--- config.mk ---
export PLATFORM = asap7
export DESIGN_NAME = imem_boot_loader
export DESIGN_NICKNAME = d
export VERILOG_FILES = /design/src/rtl/imem_boot_loader.sv
export SDC_FILE = /design/constraint.sdc
export NUM_CORES = 1
export LEC_CHECK = 0
export ABC_CLOCK_PERIOD_IN_PS = 610
export BUFFER_PORTS_ARGS = -buffer_cell BUFx2_ASAP7_75t_R
export CELL_PAD_IN_SITES_DETAIL_PLACEMENT = 0
export CELL_PAD_IN_SITES_GLOBAL_PLACEMENT = 1
export CORE_UTILIZATION = 51
export CORNER = TC
export CTS_BUF_LIST = BUFx16f_ASAP7_75t_R
export DETAILED_ROUTE_END_ITERATION = 8
export PLACE_DENSITY = 0.89
export SETUP_SLACK_MARGIN = 5.0
export SKIP_LAST_GASP = 1
export SLEW_MARGIN = 10
export SYNTH_ARGS = -nofsm -noshare
export SYNTH_HDL_FRONTEND = slang
export SYNTH_SLANG_ARGS = --single-unit
export TNS_END_PERCENT = 20
--- constraint.sdc ---
# times in ps, capacitances in fF
create_clock -name clk -period 610 [get_ports clk]
set_clock_uncertainty 10 [all_clocks]
set_input_delay 122 -clock clk [delete_from_list [all_inputs] [get_ports clk]]
set_output_delay 122 -clock clk [all_outputs]
set_load 2 [all_outputs]
--- src/rtl/imem_boot_loader.sv ---
// ---------------------------------------------------------------------------
// imem_boot_loader
//
// Byte-serial boot loader for the instruction memory of MIPS_Processor.
// A framed program image arrives on a valid/ready byte stream:
//   HEADER, N (word count), 4*N data bytes (little-endian per word), XOR checksum.
// Each assembled word is written into instruction memory. The processor is
// held in reset until the checksum of a complete frame verifies.
//
// Ports
//   clk         system clock, rising edge
//   reset       asynchronous active-low reset
//   rx_data     incoming byte
//   rx_valid    rx_data valid this cycle
//   rx_ready    loader accepts a byte this cycle (low only in the write cycle)
//   imem_we     one-cycle instruction-memory write strobe
//   imem_addr   word address for the write
//   imem_wdata  word to write
//   cpu_reset   active-high reset to the processor
//   load_done   image loaded and verified, processor running
//   load_error  last frame rejected (bad count or checksum)
// ---------------------------------------------------------------------------
module imem_boot_loader #(
    parameter int          ADDR_W = 8,
    parameter logic [7:0]  HEADER = 8'hA5
) (
    input  logic              clk,
    input  logic              reset,
    input  logic [7:0]        rx_data,
    input  logic              rx_valid,
    output logic              rx_ready,
    output logic              imem_we,
    output logic [ADDR_W-1:0] imem_addr,
    output logic [31:0]       imem_wdata,
    output logic              cpu_reset,
    output logic              load_done,
    output logic              load_error
);

    localparam logic [2:0] S_IDLE  = 3'd0;
    localparam logic [2:0] S_COUNT = 3'd1;
    localparam logic [2:0] S_DATA  = 3'd2;
    localparam logic [2:0] S_WRITE = 3'd3;
    localparam logic [2:0] S_CHECK = 3'd4;
    localparam logic [2:0] S_RUN   = 3'd5;
    localparam logic [2:0] S_ERROR = 3'd6;

    // Control state
    logic [2:0]        state_q, state_d;
    logic [ADDR_W:0]   widx_q, widx_d;     // one extra bit so N = 2**ADDR_W fits
    logic [1:0]        bidx_q, bidx_d;
    logic              rx_ready_q, rx_ready_d;
    logic              imem_we_q, imem_we_d;
    logic [ADDR_W-1:0] imem_addr_q, imem_addr_d;
    logic [31:0]       imem_wdata_q, imem_wdata_d;
    logic              cpu_reset_q, cpu_reset_d;
    logic              load_done_q, load_done_d;
    logic              load_error_q, load_error_d;

    // Datapath state (no reset needed; always initialised in COUNT before use)
    logic [ADDR_W:0]   count_q, count_d;
    logic [31:0]       word_q, word_d;
    logic [7:0]        csum_q, csum_d;

    logic              accept;
    logic              count_bad;
    logic [ADDR_W:0]   widx_inc;
    logic [31:0]       word_shift;

    assign accept     = rx_valid && rx_ready_q;
    // Count is checked at 32 bits so any ADDR_W (smaller or larger than 8) works.
    assign count_bad  = (rx_data == 8'h00) || ({24'd0, rx_data} > (32'd1 << ADDR_W));
    assign widx_inc   = widx_q + (ADDR_W+1)'(1);
    // Bytes shift in from the top, so the first byte ends up in bits 7:0.
    assign word_shift = {rx_data, word_q[31:8]};

    always_comb begin
        state_d      = state_q;
        widx_d       = widx_q;
        bidx_d       = bidx_q;
        imem_we_d    = 1'b0;
        imem_addr_d  = imem_addr_q;
        imem_wdata_d = imem_wdata_q;
        cpu_reset_d  = cpu_reset_q;
        load_done_d  = load_done_q;
        load_error_d = load_error_q;
        count_d      = count_q;
        word_d       = word_q;
        csum_d       = csum_q;

        case (state_q)
            S_IDLE: begin
                if (accept && (rx_data == HEADER)) begin
                    state_d     = S_COUNT;
                    cpu_reset_d = 1'b1;
                    load_done_d = 1'b0;
                end
            end
            S_COUNT: begin
                if (accept) begin
                    if (count_bad) begin
                        state_d      = S_ERROR;
                        load_error_d = 1'b1;
                    end else begin
                        // Range already checked, so the narrowing cast is lossless.
                        count_d = (ADDR_W+1)'(rx_data);
                        widx_d  = '0;
                        bidx_d  = 2'd0;
                        csum_d  = 8'h00;
                        state_d = S_DATA;
                    end
                end
            end
            S_DATA: begin
                if (accept) begin
                    word_d = word_shift;
                    csum_d = csum_q ^ rx_data;
                    bidx_d = bidx_q + 2'd1;
                    if (bidx_q == 2'd3) begin
                        state_d      = S_WRITE;
                        imem_we_d    = 1'b1;
                        imem_addr_d  = widx_q[ADDR_W-1:0];
                        imem_wdata_d = word_shift;
                    end
                end
            end
            S_WRITE: begin
                widx_d  = widx_inc;
                state_d = (widx_inc == count_q) ? S_CHECK : S_DATA;
            end
            S_CHECK: begin
                if (accept) begin
                    if (rx_data == csum_q) begin
                        state_d     = S_RUN;
                        cpu_reset_d = 1'b0;
                        load_done_d = 1'b1;
                    end else begin
                        state_d      = S_ERROR;
                        load_error_d = 1'b1;
                    end
                end
            end
            S_RUN: begin
                if (accept && (rx_data == HEADER)) begin
                    state_d     = S_COUNT;
                    cpu_reset_d = 1'b1;
                    load_done_d = 1'b0;
                end
            end
            S_ERROR: begin
                if (accept && (rx_data == HEADER)) begin
                    state_d      = S_COUNT;
                    load_error_d = 1'b0;
                end
            end
            default: begin
                state_d = S_IDLE;
            end
        endcase

        // Registered ready: drops exactly for the cycle spent in WRITE.
        rx_ready_d = (state_d != S_WRITE);
    end

    always_ff @(posedge clk or negedge reset) begin
        if (!reset) begin
            state_q      <= S_IDLE;
            widx_q       <= '0;
            bidx_q       <= 2'd0;
            rx_ready_q   <= 1'b0;
            imem_we_q    <= 1'b0;
            imem_addr_q  <= '0;
            imem_wdata_q <= 32'd0;
            cpu_reset_q  <= 1'b1;
            load_done_q  <= 1'b0;
            load_error_q <= 1'b0;
        end else begin
            state_q      <= state_d;
            widx_q       <= widx_d;
            bidx_q       <= bidx_d;
            rx_ready_q   <= rx_ready_d;
            imem_we_q    <= imem_we_d;
            imem_addr_q  <= imem_addr_d;
            imem_wdata_q <= imem_wdata_d;
            cpu_reset_q  <= cpu_reset_d;
            load_done_q  <= load_done_d;
            load_error_q <= load_error_d;
        end
    end

    always_ff @(posedge clk) begin
        count_q <= count_d;
        word_q  <= word_d;
        csum_q  <= csum_d;
    end

    assign rx_ready   = rx_ready_q;
    assign imem_we    = imem_we_q;
    assign imem_addr  = imem_addr_q;
    assign imem_wdata = imem_wdata_q;
    assign cpu_reset  = cpu_reset_q;
    assign load_done  = load_done_q;
    assign load_error = load_error_q;

endmodule
; Yosys cells after proc, flatten, opt, wreduce, memory -nomap -nowiden
; Cells that the tools add are included.
[totals]
word_cells = 90
inputBits = 11
ff_bits = 107
out_inout_bits = 45
[classes]
add_sub_neg = 2
n_reduce_logical = 17
muxes = 36
bitwise = 2
n_eq_ne = 20
[op_table]
columns = cell, n
row1 = $mux W8, 3
row2 = $mux W3, 7
row3 = $mux W9, 2
row4 = $pmux W9 S2, 1
row5 = $ne A2 B2 Y1 const B, 8
row6 = $pmux W8 S2, 1
row7 = $pmux W3 S5, 1
row8 = $mux W1, 13
row9 = $add A9 B1 Y9 const B, 1
row10 = $eq A3 B3 Y1 const B, 3
row11 = $eq A9 B8 Y1, 1
row12 = $reduce_and A3 Y1, 3
row13 = $eq A8 B8 Y1, 1
row14 = $eq A8 B8 Y1 const B, 1
row15 = $logic_not A8 Y1, 1
row16 = $mux W2, 4
row17 = $reduce_and A4 Y1, 2
row18 = $xor A8 B8 Y8, 1
row19 = $eq A3 B2 Y1 const B, 2
row20 = $reduce_and A6 Y1, 1
row21 = $reduce_bool A2 Y1, 3
row22 = $pmux W1 S2, 2
row23 = $pmux W2 S2, 1
row24 = $eq A3 B1 Y1 const B, 1
row25 = 12 further kinds, 13

; Depth between registers and ports, before layout
; Gate-level depths: netlist of the first run.
[logic_depth]
word_depth = 5
depth_mapped = 8
ltp_nobuf = 6

; Worst setup path after synthesis of the first run
; OpenSTA, ideal clock, no wires.
[synth_path]
path_type = input to register
start = in rx_data[1]
end = reg csum_q[7]
t_required_ps = 579.1
arrival_time_ps = 344.9
setup_slack_ps = 234.2
cell_stages = 7
path_buffers = 1
setup_ps = 20.9
cell_sequence = OR4x1 OR5x1 AO21x1 AND2x2 BUFx3 OA211x2 AOI21x1
[synth_via]
elab_chain_len = 3
[synth_lines]
columns = element, line
row1 = start: declaration, 29  ; input logic [7:0] rx_data,
row2 = $logic_not A8 Y1, 72  ; assign count_bad = (rx_data == 8'h00) || ({24'd0, rx_data} > (32'd1 << ADDR_W));
row3 = $ne A2 B2 Y1 (no line), n/a
row4 = $reduce_and A4 Y1 (no line), n/a
row5 = end signal: assignment, 194  ; csum_q <= csum_d;
row6 = end: declaration, 63  ; logic [7:0] csum_q, csum_d;
; No other way between the ends.
; A chain may end at the register's enable or synchronous reset.

; Worst setup path after layout of the first run
[layout_path]
start = reg state_q[1]
end = reg imem_addr_q[7] (netlist: imem_addr[7])
[layout_via]
elab_chain_len = 2
[layout_lines]
columns = element, line
row1 = start: declaration, 49  ; logic [2:0] state_q, state_d;
row2 = start signal: assignment, 178  ; state_q <= state_d;
row3 = $eq A3 B2 Y1, 91  ; case (state_q)
row4 = $reduce_and A3 Y1 (no line), n/a
row5 = end signal: assignment, 183  ; imem_addr_q <= imem_addr_d;
row6 = end: declaration, 54  ; logic [ADDR_W-1:0] imem_addr_q, imem_addr_d;
; No other way between the ends.

==> results of run 1 <==
==> final timing paths <==
kind,end,cells past startpoint
setup / recovery,imem_addr[7],7
hold / removal,word_q[15],1
setup reg to reg,imem_addr[7],7
hold reg to reg,word_q[15],1
max in group asynchronous,cpu_reset,2
min in group asynchronous,imem_wdata[18],1
==> power groups by stage <==
| stage | Combinational, mW | Sequential, mW | Clock [mW] |
|---|---|---|---|
| after floorplan | 0.304 | 0.386 | 0 |
| after global routing | 0.368 | 0.406 | 0.190 |
| after global placement | 0.346 | 0.403 | 0 |
| final | 0.349 | 0.400 | 0.183 |
| after CTS | 0.351 | 0.401 | 0.184 |
| after detailed placement | 0.350 | 0.405 | 0 |
==> cells in the mapped netlist <==
library cell  instances  share of area, %
INVx1                74               4.7
XNOR2x2               4              0.93
NAND2x1              44               5.6
XOR2x2               11               2.6
AO22x1                1              0.19
BUFx6f                4              0.84
BUFx2                24               2.5
AND5x1                3              0.51
AOI21x1              20               3.4
AOI211x1              1              0.25
TIEHIx1               1             0.063
AO32x1                1              0.17
OR4x1                 7               1.0
NOR2x1               18               2.3
NOR3x1                2              0.46
AND3x1               30               3.8
AND2x2               19               2.4
BUFx3                 4              0.51
MAJx2                 1              0.19
DFFHQNx1             40                17
OR2x2                 2              0.25
OR5x1                 4              0.68
AO222x2               1              0.25
OR3x1                 9               1.1
AO21x1               44               5.6
AO221x1               1              0.21
AND4x1                5              0.74
DFFASRHQNx1          59                32
OAI21x1              17               2.9
OA211x2               5              0.84
OA21x2               39               5.8
==> cell families after synthesis <==
kind of cell	Yosys count	synth area share [%]
compound gates	130	19.5
xor+xnor	15	3.48
fa+ha+maj	1	0.190
buf+inv	106	8.57
flops	99	49.3
other cells	1	0.0634
simple gates	143	18.9
==> layer usage <==
layer | vias up | global-route usage, %
M7 | - | 0
M6 | 0 | 0
M5 | 0 | 3.27
M4 | 37 | 2.43
M3 | 212 | 14.5
M2 | 2400 | 19.1
M1 | 1745 | -
==> flip-flops by register name, summed over array words and instances (netlist names), 2 cells and up <==
name / count
imem_addr: 8
widx_q: 9
bidx_q: 2
csum_q: 8
count_q: 8
state_q: 3
word_q: 24
imem_wdata: 32
==> through the flow <==
stage	hold slack [ps]	total power [mW]	instance area (sq um)
floorplan	43.6	0.690	71.6
global placement	45.0	0.749	75.8
detailed placement	45.5	0.755	75.8
CTS	45.4	0.936	79.2
global route	45.7	0.964	79.2
finish	44.8	0.933	79.2
==> cell type report <==
class                      count  share of cell area [%]
clock inverter                 7                   0.681
multi-input combinational    289                    36.7
clock buffer                   9                    3.65
timing repair buffer          59                    5.58
tap                           84                    3.09
inverter                      74                    4.09
tie                           59                    3.26
sequential                    99                    43.0
==> worst register-to-register path, stage by stage (launching register included) <==
cell	delay, ps
DFFASRHQNx1	94
INVx1	41
AND3x1	30
BUFx3	35
AND2x2	71
AND3x1	65
BUFx6f	50
OA21x2	78
==> summary.md, run 1 <==
| Metric | Value |
|---|---|
| Crit end category | `register` |
| Global Route Usage Sum | `under 10%` |
| Crit path cell chain | `INVx1, AND3x1, BUFx3, AND2x2, AND3x1, BUFx6f, OA21x2` |
| Most common cell after layout, fill and taps aside | `INVx1` |
| Crit path kind | `register to register` |
| Non-Filler Instances | `680` |
| Vias in the first global route | `4,017` |
| Leakage power figure | `58.0 nW` |
| Site row count | `42` |
| Slowest stage delay, CP | `94 ps` |
| Clk root buf | `BUFx16f` |
| Hold_buf cts | `0` |
| Drt initial violations | `170` |
| Data required time at the worst endpoint | `628 ps` |
| Switching share of power | `34.3%` |
| Startpoint Class | `register` |
| Layout cell share with drive strength beyond 1 | `26.0%` |
| Clock sink count | `99` |
| Multi-input gate area | `a little under 30 sq um` |
| PortBufs | `55` |
| Fin. Hold Viols | `0` |
| Largest net degree at the start of global routing | `67` |
| CP most frequent cell | `AND3x1` |
| Wire per inst | `1.70 um` |
| Via-to-Cell Ratio | `between 6 and 7` |
| RSZ-0062 raised after global routing | `no` |
| Post-synthesis sequential area ratio | `a little under 50%` |
| Worst Max-Slew Pin Slew | `143 ps` |
| Power Density | `11,800 nW/um^2` |
| Gpl congestion | `0.554` |
| Most frequent cells in the layout | `INVx1 (76), DFFASRHQNx1 (59), TIEHIx1 (59)` |
| CTS H-tree depth | `3` |
| Status | `finished, final reports clean` |
| CTS Buf Count | `9` |
| Post-layout nets | `approximately 600` |
| CTS tree | `built` |
| Post-route DRC | `0` |
| MaxCap Viol Count | `0` |
| Core Util, Final | `between 60% and 70%` |
| #FFs+latches synth | `99` |
| Synth warn | `1` |
| Max Freq | `2020 MHz` |
| P_int | `~0.6 mW` |
| Maximum VDD drop | `3.45 mV` |
| Final Slew Violations | `0` |
| Area growth, synth to finish | `14.7%` |
| FF-to-FF Start | `state_q[1]` |
| M4 wire length | `110 um` |
| Flop2flop setup slack | `~120 ps` |
| Setup repair bufs after CTS | `0` |
| Die W | `13.6 um` |
| Post-synthesis cell type count | `31` |
| Reg area | `between 30 and 40 sq um` |
| Endpoints failing setup | `0` |
| Mapped Area | `69.0 sq um` |
| CP Max Fanout | `66` |
| Fillers | `a little over 700` |
| GRT overflow | `0` |
| Critical path arrival | `513 ps` |
| M3 WL | `~540 um` |
| DR top layer | `M5` |
| Flop pwr share | `42.9%` |
| Place WS | `131 ps` |
| Slew headroom | `55.4%` |
| Detail Placement HPWL | `836 um` |
| Die Area | `approximately 190 sq um` |
| Clock power frac | `between 10% and 20%` |
| Sum of negative setup slack | `0 ps` |
| Wl on M2 | `around 470 um` |
| Synth Instances | `a little under 500` |
| Die Ht | `between 10 and 15 um` |
| I/O pins | `56` |
| Worst-skew pair later-pin latency | `between 40 and 50 ps` |
| Critical path's slowest cell | `DFFASRHQNx1` |
| Clock Pin Slew Worst Setup and Hold Paths | `12 ps` |
| Sw power | `0.320 mW` |
| Crit path max-delay family | `simple AND/OR/NAND/NOR gates` |
| CP Buf/Inv Count | `3` |
| Core area | `131 sq um` |
| Min Clock Period, post-route | `just under 500 ps` |
| Antenna Nets Post-Route | `0` |
| First-pass GRT wire length | `1890 um` |
| Worst min path class | `register to register` |
| Clock Path Buffers | `2` |
| Crit path from | `state_q[1]` |
| Post-Route WL | `1160 um` |
| Worst setup margin | `around 120 ps` |
| Final cycle utilization of the critical path | `81.0%` |
| Via count | `4,394` |
| Dpl cells | `about 660` |
| Initial core utilization | `between 50% and 60%` |
| Post-cts resize count | `0` |
| Pre-antenna DRT Iters | `3` |
| Hold_sp | `word_q[15]` |
| Comb power frac | `37.5%` |
| Syn avg cell area | `0.139 sq um` |
| Ant diodes | `0` |
(Power assumes the default switching activity.)
==> run 2: changes to the inputs <==
--- a/config.mk
+++ b/config.mk
@@ -5,15 +5,15 @@
 export SDC_FILE = /design/constraint.sdc
 export NUM_CORES = 1
 export LEC_CHECK = 0
-export ABC_CLOCK_PERIOD_IN_PS = 610
+export ABC_CLOCK_PERIOD_IN_PS = 410
 export BUFFER_PORTS_ARGS = -buffer_cell BUFx2_ASAP7_75t_R
 export CELL_PAD_IN_SITES_DETAIL_PLACEMENT = 0
 export CELL_PAD_IN_SITES_GLOBAL_PLACEMENT = 1
-export CORE_UTILIZATION = 51
+export CORE_UTILIZATION = 43
 export CORNER = TC
 export CTS_BUF_LIST = BUFx16f_ASAP7_75t_R
 export DETAILED_ROUTE_END_ITERATION = 8
-export PLACE_DENSITY = 0.89
+export PLACE_DENSITY = 0.81
 export SETUP_SLACK_MARGIN = 5.0
 export SKIP_LAST_GASP = 1
 export SLEW_MARGIN = 10
==> constraint.sdc (replaced) <==
# times in ps, capacitances in fF
create_clock -name clk -period 410 [get_ports clk]
set_clock_uncertainty 10 [all_clocks]
set_input_delay 82 -clock clk [delete_from_list [all_inputs] [get_ports clk]]
set_output_delay 82 -clock clk [all_outputs]
set_load 2 [all_outputs]
==> run 2 against run 1 <==
  * Sequential share of layout area is 0.59 points lower
  * Clock-buffer cell count did not move
  * Register-to-register slack got worse by 61 ps
  * Core utilization is 9.3 points lower
  * First-iteration DRC count decreased by 24%
  * Wire length grew 6.1%
  * Via count is 1.2% higher
  * Flip-flop and latch count is the same
  * Worst hold slack improved by 0.37 ps
  * Setup slack got worse by 61 ps
  * Final cell count rose by 2.8%
  * Highest routed layer unchanged
==> summary.md, run 2 (same netlist as run 1, synthesis figures left out) <==
| Metric | Value |
|---|---|
| Status | `finished, final reports clean` |
| Maximum VDD drop | `4.38 mV` |
| FF-to-FF Start | `widx_q[2]` |
| Critical path arrival | `374 ps` |
| Antenna Nets Post-Route | `0` |
| Via count | `4,446` |
| Post-route DRC | `0` |
| Core area | `157 sq um` |
| CP Max Fanout | `8` |
| Largest net degree at the start of global routing | `40` |
| Die W | `14.7 um` |
| PortBufs | `55` |
| Area growth, synth to finish | `16.3%` |
| Crit end category | `register` |
| GRT overflow | `0` |
| Largest register FFs | `32` |
| Final cycle utilization of the critical path | `86.7%` |
| Worst R2R Path Depth | `7` |
| Worst-skew pair later-pin latency | `49 ps` |
| Slew headroom | `between 50% and 60%` |
| Clk root buf | `BUFx16f` |
| Hold_buf cts | `0` |
| Die Ht | `14.7 um` |
| First-pass GRT wire length | `around 2000 um` |
| Wl on M2 | `510 um` |
| Non-Filler Instances | `699` |
| Sum of negative setup slack | `0 ps` |
| Reg-to-reg endpoint | `state_q[2]` |
| Wire per inst | `1.76 um` |
| RSZ-0062 raised after global routing | `no` |
| Total power | `1.39 mW` |
| Max Freq | `2810 MHz` |
| Startpoint Class | `register` |
| Leakage power figure | `59.4 nW` |
| Fin. Hold Viols | `0` |
| Crit path max-delay family | `simple AND/OR/NAND/NOR gates` |
| Worst Max-Slew Pin Slew | `147 ps` |
| Data required time at the worst endpoint | `between 400 and 500 ps` |
| MaxCap Viol Count | `0` |
| Initial core utilization | `44.0%` |
| Final Slew Violations | `0` |
| Setup repair bufs after CTS | `0` |
| Slowest stage delay, CP | `84 ps` |
| Critical path's slowest cell | `DFFASRHQNx1` |
| CTS tree | `built` |
| M3 WL | `580 um` |
| CTS Buf Count | `9` |
| Endpoints failing setup | `0` |
| Power Density | `17,300 nW/um^2` |
| Flop2flop setup slack | `roughly 55 ps` |
| Pre-antenna DRT Iters | `3` |
| Crit path from | `widx_q[2]` |
| Post-Route WL | `1230 um` |
| Clock sink count | `between 90 and 100` |
| Global Route Usage Sum | `7.27%` |
| Min Clock Period, post-route | `355 ps` |
| Vias in the first global route | `between 4,000 and 5,000` |
| I/O pins | `56` |
| Ant diodes | `0` |
| Most frequent cells in the layout | `INVx1 (78), DFFASRHQNx1 (59), TIEHIx1 (59)` |
| Critical Path Stages | `7` |
| Layout cell share with drive strength beyond 1 | `27.0%` |
| CTS H-tree depth | `3` |
| Dpl cells | `between 600 and 700` |
| Post-cts resize count | `0` |
| Worst Setup EP | `state_q[2]` |
| Die Area | `215 sq um` |
| Site row count | `46` |
| Via-to-Cell Ratio | `6.36` |
| Post-layout nets | `613` |
| Most common cell after layout, fill and taps aside | `INVx1` |
| Clock Pin Slew Worst Setup and Hold Paths | `11 ps` |
| Crit path cell chain | `OR5x1, BUFx3, OR3x1, NOR2x1, XNOR2x2, NOR3x1, AO222x2` |
| Gpl congestion | `about 0.55` |
| Worst min path class | `register to register` |
| Crit path kind | `register to register` |
| Detail Placement HPWL | `908 um` |
| M4 wire length | `approximately 100 um` |
| CP Buf/Inv Count | `1` |
| Clock Path Buffers | `2` |
| Drt initial violations | `~130` |
-- run 2: changes by cell type in the layout (fill, tap and decap cells not counted), sizes merged --
cell	delta
BUF	+11
-- run 2: layout make-up --
class                      instances  area (sq um)
clock buffer                       9          2.89
clock inverter                     7         0.379
fill                             817          76.7
inverter                          74          3.24
multi-input combinational        289          29.0
sequential                        99          34.0
tap                               92          2.68
tie                               59          2.58
timing repair buffer              70          5.44
-- run 2: worst min-delay path by stage --
stage                     from  slack, ps          to  cells past startpoint
floorplan           word_q[14]         44  word_q[14]                      1
global placement    word_q[15]         45  word_q[15]                      1
detailed placement   word_q[9]         45   word_q[9]                      1
CTS                  word_q[9]         46   word_q[9]                      1
global route         word_q[9]         47   word_q[9]                      1
finish               word_q[9]         45   word_q[9]                      1
-- run 2: where the power goes --
part	leakage [nW]	switching, mW	internal [mW]
Clock	4.91	0.107	0.155
Combinational	35.1	0.272	0.271
Sequential	19.4	0.0939	0.491
Total	59.4	0.473	0.917
-- run 2: worst register-to-register path: stages, from the launching register on --
cell and delay (ps):
DFFASRHQNx1 84, OR5x1 61, BUFx3 31, OR3x1 42, NOR2x1 16, XNOR2x2 40
NOR3x1 20, AO222x2 30
-- run 2: layer usage --
layer,up-vias,share of wire [%],track usage [%]
M6,0,0,0
M5,0,3.0,2.54
M4,37,8.2,2.27
M7,-,0,0
M1,1767,-,-
M3,196,47,13.9
M2,2446,41,17.1
-- run 2: per-stage QoR --
stage	hold WS, ps	util, %	cell area (sq um)	setup slack (ps)
floorplan	43.6	-	71.6	60.2
CTS	45.6	51.2	80.3	55.0
detailed placement	45.5	49.1	77.0	47.3
finish	45.2	51.2	80.3	54.7
global route	46.8	51.2	80.3	44.7
global placement	45.2	49.1	77.0	49.7
==> run 3: changes to the inputs <==
--- a/config.mk
+++ b/config.mk
@@ -9,6 +9,7 @@
 export BUFFER_PORTS_ARGS = -buffer_cell BUFx2_ASAP7_75t_R
 export CELL_PAD_IN_SITES_DETAIL_PLACEMENT = 0
 export CELL_PAD_IN_SITES_GLOBAL_PLACEMENT = 1
+export CORE_ASPECT_RATIO = 1.5
 export CORE_UTILIZATION = 43
 export CORNER = TC
 export CTS_BUF_LIST = BUFx16f_ASAP7_75t_R
==> run 3 against run 2 <==
  * Register-to-register slack improved by 2 ps
  * Flip-flop and latch count unchanged
  * Global-route usage up 0.13 points
  * Cell area rose by 2.2%
  * Clock power is 13% higher
  * Largest cell class unchanged
  * Final cell count up 3.7%
  * Worst hold slack worse by 8.9 ps
  * Core utilization increased by 0.52 points
==> summary.md, run 3 (same netlist as run 1, synthesis figures left out) <==
| Metric | Value |
|---|---|
| Total power | `1.43 mW` |
| Die Area | `216 sq um` |
| Global Route Usage Sum | `7.41%` |
| Core Util, Final | `about half` |
| Setup repair bufs after CTS | `0` |
| Worst-skew pair later-pin latency | `around 50 ps` |
| Clock Path Buffers | `2` |
| Startpoint Class | `register` |
| Most frequent cells in the layout | `INVx1 (74), DFFASRHQNx1 (59), TIEHIx1 (59)` |
| Status | `finished, final reports clean` |
| Largest register FFs | `32` |
| Layout cell share with drive strength beyond 1 | `between 20% and 30%` |
| Post-Route WL | `1270 um` |
| Min Clock Period, post-route | `roughly 350 ps` |
| Post-route DRC | `0` |
| Flop2flop setup slack | `57 ps` |
| Crit path cell chain | `OR5x1, BUFx3, OR3x1, AND3x1, OR5x1, NOR3x1, AO222x2` |
| Via-to-Cell Ratio | `6.18` |
| Crit end category | `register` |
| Largest net degree at the start of global routing | `40` |
| Post-layout nets | `617` |
| Post-cts resize count | `0` |
| Die W | `12.3 um` |
| CTS Buf Count | `9` |
| CP Max Fanout | `8` |
| CP Buf/Inv Count | `1` |
| Critical path arrival | `372 ps` |
| I/O pins | `between 50 and 60` |
| Most common cell after layout, fill and taps aside | `INVx1` |
| Max Freq | `2830 MHz` |
| Crit path max-delay family | `simple AND/OR/NAND/NOR gates` |
| Clock Pin Slew Worst Setup and Hold Paths | `13 ps` |
| CTS H-tree depth | `3` |
| RSZ-0062 raised after global routing | `no` |
| Sum of negative setup slack | `0 ps` |
| Design Area, Final | `82.0 sq um` |
| Hold_buf cts | `0` |
| Critical path's slowest cell | `DFFASRHQNx1` |
| Power Density | `roughly 17,000 nW/um^2` |
| Clock sink count | `99` |
| Wire per inst | `1.75 um` |
| Core area | `159 sq um` |
| Placed cell areas | `78.1 sq um` |
| GRT overflow | `0` |
| Vias in the first global route | `4,215` |
| Data required time at the worst endpoint | `429 ps` |
| Fillers | `between 800 and 900` |
| Final cycle utilization of the critical path | `86.2%` |
| Initial core utilization | `43.5%` |
| Die Ht | `17.5 um` |
| Via count | `4,478` |
| Crit path from | `widx_q[2]` |
| Worst Max-Slew Pin Slew | `115 ps` |
| CTS tree | `built` |
| Crit path kind | `register to register` |
| Pre-antenna DRT Iters | `4` |
| Endpoints failing setup | `0` |
| FF-to-FF Start | `widx_q[2]` |
| Antenna Nets Post-Route | `0` |
| Final Slew Violations | `0` |
| Slowest stage delay, CP | `roughly 86 ps` |
| PortBufs | `55` |
| Maximum VDD drop | `6.23 mV` |
| Clk root buf | `BUFx16f` |
| Ant diodes | `0` |
| Site row count | `57` |
| Area growth, synth to finish | `18.8%` |
| Drt initial violations | `72` |
| MaxCap Viol Count | `0` |
| CP most frequent cell | `OR5x1` |
| Leakage power figure | `61.2 nW` |
| Gpl congestion | `0.543` |
| Worst min path class | `primary input to async pin` |
| Worst setup margin | `~57 ps` |
| Place WS | `about 50 ps` |
| Detail Placement HPWL | `956 um` |
| Slew headroom | `between 60% and 70%` |
| Fin. Hold Viols | `0` |
| First-pass GRT wire length | `2040 um` |
run 3: cell count changes in the layout (fill, tap and decap cells not counted), sizes merged:
cell	previous run	this run
INV	81	79
BUF	79	84
CKINVDC	0	1
run 3: path summary, 6_finish.rpt:
check	cells past startpoint	endpoint
max in group asynchronous	2	bidx_q[1]
min	1	imem_addr[5]
min reg2reg	1	word_q[15]
max	7	state_q[2]
min in group clk	1	word_q[15]
max reg2reg	7	state_q[2]
run 3: layout make-up:
| type | instances | area (sq um) | area share [%] |
|---|---|---|---|
| tap | 114 | 3.32 | 4.05 |
| multi-input combinational | 289 | 29.0 | 35.4 |
| clock inverter | 6 | 0.758 | 0.924 |
| sequential | 99 | 34.0 | 41.5 |
| inverter | 74 | 3.24 | 3.95 |
| tie | 59 | 2.58 | 3.15 |
| timing repair buffer | 74 | 5.85 | 7.13 |
| clock buffer | 10 | 3.21 | 3.91 |
run 3: where the power goes:
group          internal, mW  switching, mW
clock network         0.175          0.120
logic                 0.274          0.275
registers             0.490         0.0933
total                 0.940          0.489
run 3: layer usage:
metal	GRT usage [%]	wire length (um)	vias to the layer above
M5	2.25	30	0
M6	0	0	0
M3	16.3	694	181
M7	0	0	-
M2	15.3	455	2491
M4	2.05	87	31
M1	-	-	1775
run 3: stage by stage:
step / hold WS, ps / instances
2_1_floorplan: 43.6 / 553
3_3_place_gp: 44.9 / 709
3_5_place_dp: 45.2 / 709
4_1_cts: 37.4 / 725
5_1_grt: 35.7 / 725
6_report: 36.3 / 725
